$ cat config.mk
export PLATFORM = asap7
export DESIGN_NAME = uart_tx_frame_arbiter
export DESIGN_NICKNAME = d
export VERILOG_FILES = /design/src/rtl/uart_tx_frame_arbiter.sv
export SDC_FILE = /design/constraint.sdc
export NUM_CORES = 1
export LEC_CHECK = 0
export BUFFER_PORTS_ARGS = -buffer_cell BUFx2_ASAP7_75t_R
export CELL_PAD_IN_SITES_DETAIL_PLACEMENT = 0
export CELL_PAD_IN_SITES_GLOBAL_PLACEMENT = 1
export CORE_MARGIN = 2.5
export CORE_UTILIZATION = 30
export CORNER = BC
export DETAILED_ROUTE_END_ITERATION = 12
export PLACE_DENSITY_LB_ADDON = 0.15
export SETUP_SLACK_MARGIN = 5.0
export SLEW_MARGIN = 20
export SYNTH_ARGS = -nofsm -noshare
export SYNTH_HDL_FRONTEND = slang
export SYNTH_SLANG_ARGS = --single-unit
$ cat constraint.sdc
# times in ps, capacitances in fF
create_clock -name CLOCK_50 -period 180 [get_ports CLOCK_50]
set_input_delay 18 -clock CLOCK_50 [delete_from_list [all_inputs] [get_ports CLOCK_50]]
set_output_delay 18 -clock CLOCK_50 [all_outputs]
set_load 3 [all_outputs]
$ cat src/rtl/uart_tx_frame_arbiter.sv
// Round-robin arbiter that shares one UART byte transmitter between NUM_REQ packet
// sources and serialises each granted request as SYNC, CMD, LEN, payload[0..LEN-1].
module uart_tx_frame_arbiter #(
  parameter int unsigned NUM_REQ   = 4,
  parameter int unsigned MAX_LEN   = 4,
  parameter logic [7:0]  SYNC_BYTE = 8'hFF
) (
  input  logic                    CLOCK_50,
  input  logic                    RESET,
  input  logic [NUM_REQ-1:0]      REQ,
  input  logic [8*NUM_REQ-1:0]    REQ_CMD,
  input  logic [3*NUM_REQ-1:0]    REQ_LEN,
  input  logic [32*NUM_REQ-1:0]   REQ_DATA,
  output logic [NUM_REQ-1:0]      ACK,
  output logic [2:0]              GRANT_ID,
  output logic                    BUSY,
  output logic                    DONE,
  output logic [7:0]              TX_DATA,
  output logic                    TX_START,
  input  logic                    TX_BUSY
);

  typedef enum logic [1:0] {
    IDLE,
    ISSUE,
    GUARD,
    WAITTX
  } state_t;

  state_t      state;
  logic [2:0]  idx;
  logic [7:0]  cmd;
  logic [2:0]  len;
  logic [31:0] data;

  logic               found;
  logic [2:0]         win;
  logic [NUM_REQ-1:0] req_sh;
  int unsigned        cand;
  logic [7:0]         sel_cmd;
  logic [2:0]         sel_len_raw;
  logic [2:0]         sel_len;
  logic [31:0]        sel_data;
  logic [NUM_REQ-1:0] ack_sel;
  logic [7:0]         byte_sel;
  logic               last_byte;

  // Search starts one past the last grant and wraps, so the previous winner is tried last.
  always_comb begin
    found  = 1'b0;
    win    = '0;
    req_sh = '0;
    cand   = 0;
    for (int unsigned k = 1; k <= NUM_REQ; k++) begin
      cand   = (32'(GRANT_ID) + k) % NUM_REQ;
      req_sh = REQ >> cand;
      if (!found && req_sh[0]) begin
        found = 1'b1;
        win   = 3'(cand);
      end
    end
  end

  always_comb begin
    sel_cmd     = 8'(REQ_CMD >> (8 * 32'(win)));
    sel_len_raw = 3'(REQ_LEN >> (3 * 32'(win)));
    sel_len     = (32'(sel_len_raw) > MAX_LEN) ? 3'(MAX_LEN) : sel_len_raw;
    sel_data    = 32'(REQ_DATA >> (32 * 32'(win)));
    ack_sel     = NUM_REQ'(1) << win;
  end

  always_comb begin
    byte_sel = '0;
    case (idx)
      3'd0:    byte_sel = SYNC_BYTE;
      3'd1:    byte_sel = cmd;
      3'd2:    byte_sel = {5'b0, len};
      default: byte_sel = 8'(data >> (32'(idx - 3'd3) * 8));
    endcase
    last_byte = (idx == len + 3'd2);
  end

  always_ff @(posedge CLOCK_50) begin
    if (RESET) begin
      state    <= IDLE;
      idx      <= '0;
      cmd      <= '0;
      len      <= '0;
      data     <= '0;
      ACK      <= '0;
      GRANT_ID <= 3'(NUM_REQ - 1);
      BUSY     <= 1'b0;
      DONE     <= 1'b0;
      TX_DATA  <= '0;
      TX_START <= 1'b0;
    end else begin
      ACK      <= '0;
      DONE     <= 1'b0;
      TX_START <= 1'b0;
      case (state)
        IDLE: begin
          if (found) begin
            cmd      <= sel_cmd;
            len      <= sel_len;
            data     <= sel_data;
            ACK      <= ack_sel;
            GRANT_ID <= win;
            BUSY     <= 1'b1;
            idx      <= '0;
            state    <= ISSUE;
          end
        end
        ISSUE: begin
          if (!TX_BUSY) begin
            TX_DATA  <= byte_sel;
            TX_START <= 1'b1;
            state    <= GUARD;
          end
        end
        // The uart raises TX_BUSY one cycle after the strobe, so that cycle is not trusted.
        GUARD: state <= WAITTX;
        WAITTX: begin
          if (!TX_BUSY) begin
            if (last_byte) begin
              DONE  <= 1'b1;
              BUSY  <= 1'b0;
              state <= IDLE;
            end else begin
              idx   <= idx + 3'd1;
              state <= ISSUE;
            end
          end
        end
        default: state <= IDLE;
      endcase
    end
  end

endmodule

==> summary.md <==
| Metric | Value |
|---|---|
| Clock tree from TritonCTS | `done` |
| Yosys warns | `1` |
| Worst setup path class | `flip-flop to flip-flop` |
| Fraction of synthesis flops using an asynchronous set or reset pin | `0` |
| Remaining DRCs | `0` |
| Inst Count DP | `1030` |
| Reg power frac | `0.336` |
| Clock root buffer | `BUFx4_ASAP7_75t_R` |
| Maximum number of pins on one net before global-route repair | `41` |
| Synth cell types | `35` |
| Wire length of the first global-routing pass | `4450 um` |
| Initial DRC count | `322` |
| Critical Path AT | `238 ps` |
| Slowest CP cell | `DFFHQNx1_ASAP7_75t_R` |
| Number of violations of the max-capacitance limit | `0` |
| Final period utilization | `1.08` |
| Crit path setup slack, layout | `-14.2 ps` |
| Vias in the first global route | `7558` |
| Non-filler instance count after layout | `1096` |
| Diode insertion count for antenna repair | `0` |
| Crit path time final | `194 ps` |
| Most common flop cell mapped by yosys | `DFFHQNx1_ASAP7_75t_R` |
| Overall die height | `21.7 um` |
| Placer congestion estimate | `0.556` |
| Relative slew slack | `0.747` |
| First-pass iteration count of the detailed router | `4` |
| Clock skew | `between 3 and 4 ps` |
| Switch Pwr | `666 uW` |
| Number of CTS-inserted buffers | `9` |
| Die footprint | `472 sq um` |
| HPWL reported at the end of detailed placement | `approximately 2500 um` |
| Final Hold Fails | `0` |
| Post-route antenna net violation count | `0` |
| Crit path launch type | `flip-flop` |
| Number of buffers inserted by port buffering | `195` |
| WL M3 | `roughly 1400 um` |
| Sequential area share after synthesis | `0.226` |
| Violations in the final reports | `negative setup slack` |
| Setup violations, final | `45` |
| DR top layer | `M5` |
| Layout fillers | `about 1500` |
| M4 Wirelength | `355 um` |
| Site row count | `61` |
| Final Instance Area | `~110 sq um` |
| Total via count in the routed design | `8260` |
| Crit path max fanout | `15` |
| Total Routing Usage GR | `0.0752` |
| Part of the power in the clock network | `0.180` |
| Setup crit end kind | `flip-flop` |
| Combined buffer and inverter count along the critical path | `2` |
| Crit path max-delay family | `compound AO/OA/AOI/OAI gates` |
| Fraction of final layout cells with drive strength greater than 1 | `0.603` |
| Clock latency of the later-clocked register in the worst-skew pair | `roughly 47 ps` |
| Cell internal power dissipation | `1390 uW` |
| Gate Count Post-Synth | `728` |
| Nets | `1151` |
| Remaining global-route overflow | `0` |
| Mapped cell area | `roughly 84 sq um` |
| Status | `finished with violations` |
| Mean number of vias per cell | `7.54` |
| Maximum clock path buffer count | `2` |
| Hold Path Class | `input pin to flip-flop` |
| Unrepaired setup endpoints after global routing | `yes` |
| Syn_nets | `907` |
| Logic gate share of total power | `0.484` |
| Routed wire length per instance | `about 2.8 um` |
| Total count of max-transition violations in the final report | `0` |
| Placed inst area | `102 sq um` |
| Wire length after detailed routing | `3100 um` |
| Leakage | `0.0729 uW` |
| Number of top-level pins | `197` |
| Final hold slack | `3.58 ps` |
| Proportion of total power due to net switching | `0.324` |
| Placeable core region | `275 sq um` |
| Power per cell area | `around 19000 nW/um^2` |
| Final core utilization | `0.397` |
| Post-placement setup slack | `-12.8 ps` |
| Synthesized area per cell | `0.115 sq um` |
| Critical Path Max Stage Delay | `48 ps` |
| Cells along the critical path | `AND2x2 > AOI211x1 > BUFx6f > BUFx4 > OA211x2 > OA21x2 > AO221x1` |
| Fmax | `between 5000 and 6000 MHz` |
| Initial core utilization | `0.305` |
| Flip-flop and latch count after synthesis | `between 60 and 70` |
| Post-route M2 wirelength | `1110 um` |
| Horizontal die dimension | `21.7 um` |
| # clock sinks | `65` |
| Area growth, synth to finish | `29.8%` |
| Worst Path Required | `approximately 220 ps` |
| Least-Margin Pin Slew | `80.8 ps` |
| Clock transition at the registers of the reported paths | `15 ps` |
| Maximum ir drop on the vdd rail | `0.00653 V` |
| Count of H-tree levels built during CTS | `3` |
## layout make-up
cell class	instances	area (sq um)	area share
inverters	70	3.09	0.0284
clock buffers	13	1.41	0.0130
multi-input cells	509	55.3	0.507
tie cells	1	0.0437	0.000401
well taps	122	3.56	0.0326
repair buffers	316	26.6	0.244
flip-flops and latches	65	19.0	0.174
## cells in the mapped netlist, drive strengths merged (4+ instances only)
| cell | n | area, sq um |
|---|---|---|
| AND2 | 96 | 8.46 |
| AND3 | 52 | 4.55 |
| AND4 | 9 | 0.933 |
| AO21 | 57 | 4.99 |
| AO221 | 87 | 12.7 |
| AO32 | 4 | 0.467 |
| AOI211 | 4 | 0.700 |
| BUF | 83 | 7.03 |
| DFFHQN | 65 | 19.0 |
| INV | 70 | 3.08 |
| NAND2 | 14 | 1.22 |
| NOR2 | 12 | 1.05 |
| OA21 | 50 | 5.10 |
| OA211 | 96 | 11.2 |
| OR2 | 4 | 0.350 |
| OR4 | 4 | 0.408 |
## per-stage QoR
stage / setup TNS, ps / power (uW)
2_1_floorplan: -782 / 1420
3_3_place_gp: -396 / 1650
3_5_place_dp: -455 / 1650
4_1_cts: -264 / 2050
5_1_grt: -738 / 2120
6_report: -436 / 2050
## logic make-up (layout without fill, tap and decap cells)
family / Yosys count / in the layout / share of synthesized area
and+or+nand+nor: 197 / 197 / 0.211
DFF: 65 / 65 / 0.226
buffers and inverters: 153 / 399 / 0.120
other: 1 / 1 / 0.000521
AOI/OAI and AO/OA: 309 / 309 / 0.436
xor gates and xnor gates: 3 / 3 / 0.00573
## final timing paths
path,from,end,slack [ps],depth (start not counted)
setup / recovery,GRANT_ID[0]$_SDFFE_PP1P_,cmd[2]$_SDFFE_PP0P_,-14,7
hold / removal,REQ_LEN[2],len[2]$_SDFFE_PP0P_,4,4
setup reg to reg,GRANT_ID[0]$_SDFFE_PP1P_,cmd[2]$_SDFFE_PP0P_,-14,7
hold reg to reg,TX_DATA[7]$_SDFFE_PP0P_,TX_DATA[7]$_SDFFE_PP0P_,43,1
## cell usage in the layout (no fill, tap or decap), types with 5 or more instances in the layout
master and instances:
BUFx12f_ASAP7_75t_R 5, BUFx4_ASAP7_75t_R 10, AND3x1_ASAP7_75t_R 52, AO221x1_ASAP7_75t_R 87, AO21x1_ASAP7_75t_R 56, BUFx3_ASAP7_75t_R 42
NAND2x1_ASAP7_75t_R 13, AND2x2_ASAP7_75t_R 92, AND4x1_ASAP7_75t_R 8, OA21x2_ASAP7_75t_R 50, BUFx2_ASAP7_75t_R 242, NOR2x1_ASAP7_75t_R 11
BUFx6f_ASAP7_75t_R 27, DFFHQNx1_ASAP7_75t_R 64, INVx1_ASAP7_75t_R 68, OA211x2_ASAP7_75t_R 96
## per-layer routing
metal / up-vias / global-route usage
M7: - / 0
M6: 0 / 0
M5: 0 / 0.0416
M4: 159 / 0.0390
M3: 517 / 0.139
M2: 4379 / 0.151
M1: 3205 / -
## timing repair
item	CTS	global route
hold buffers	43	1
pin swaps	3	10
setup endpoints to repair	48	55
endpoints found under the hold margin	44	1
setup buffers	2	2
gates cloned	2	3
gates resized for setup	12	12
## tightest hold or removal path, delay by kind of cell
family                 cells  cell delay [ps]
buffers and inverters      1               11
AO/OA/AOI/OAI              2               27
AND/OR/NAND/NOR            1                6
## flip-flops by register name, indices dropped and copies added, names as in the netlist
register / flops
data: 32
TX_DATA: 8
cmd: 8
ACK: 4
idx: 3
len: 3
GRANT_ID: 2
state: 2
BUSY: 1
DONE: 1
TX_START: 1
## power by group through the flow
stage	logic (uW)	registers, uW	clock network [uW]
after global routing	1040	692	392
after floorplan	719	701	0
after detailed placement	942	708	0
after global placement	937	708	0
after CTS	983	690	374
final	993	690	370
Power figures use the tool's default switching activity.
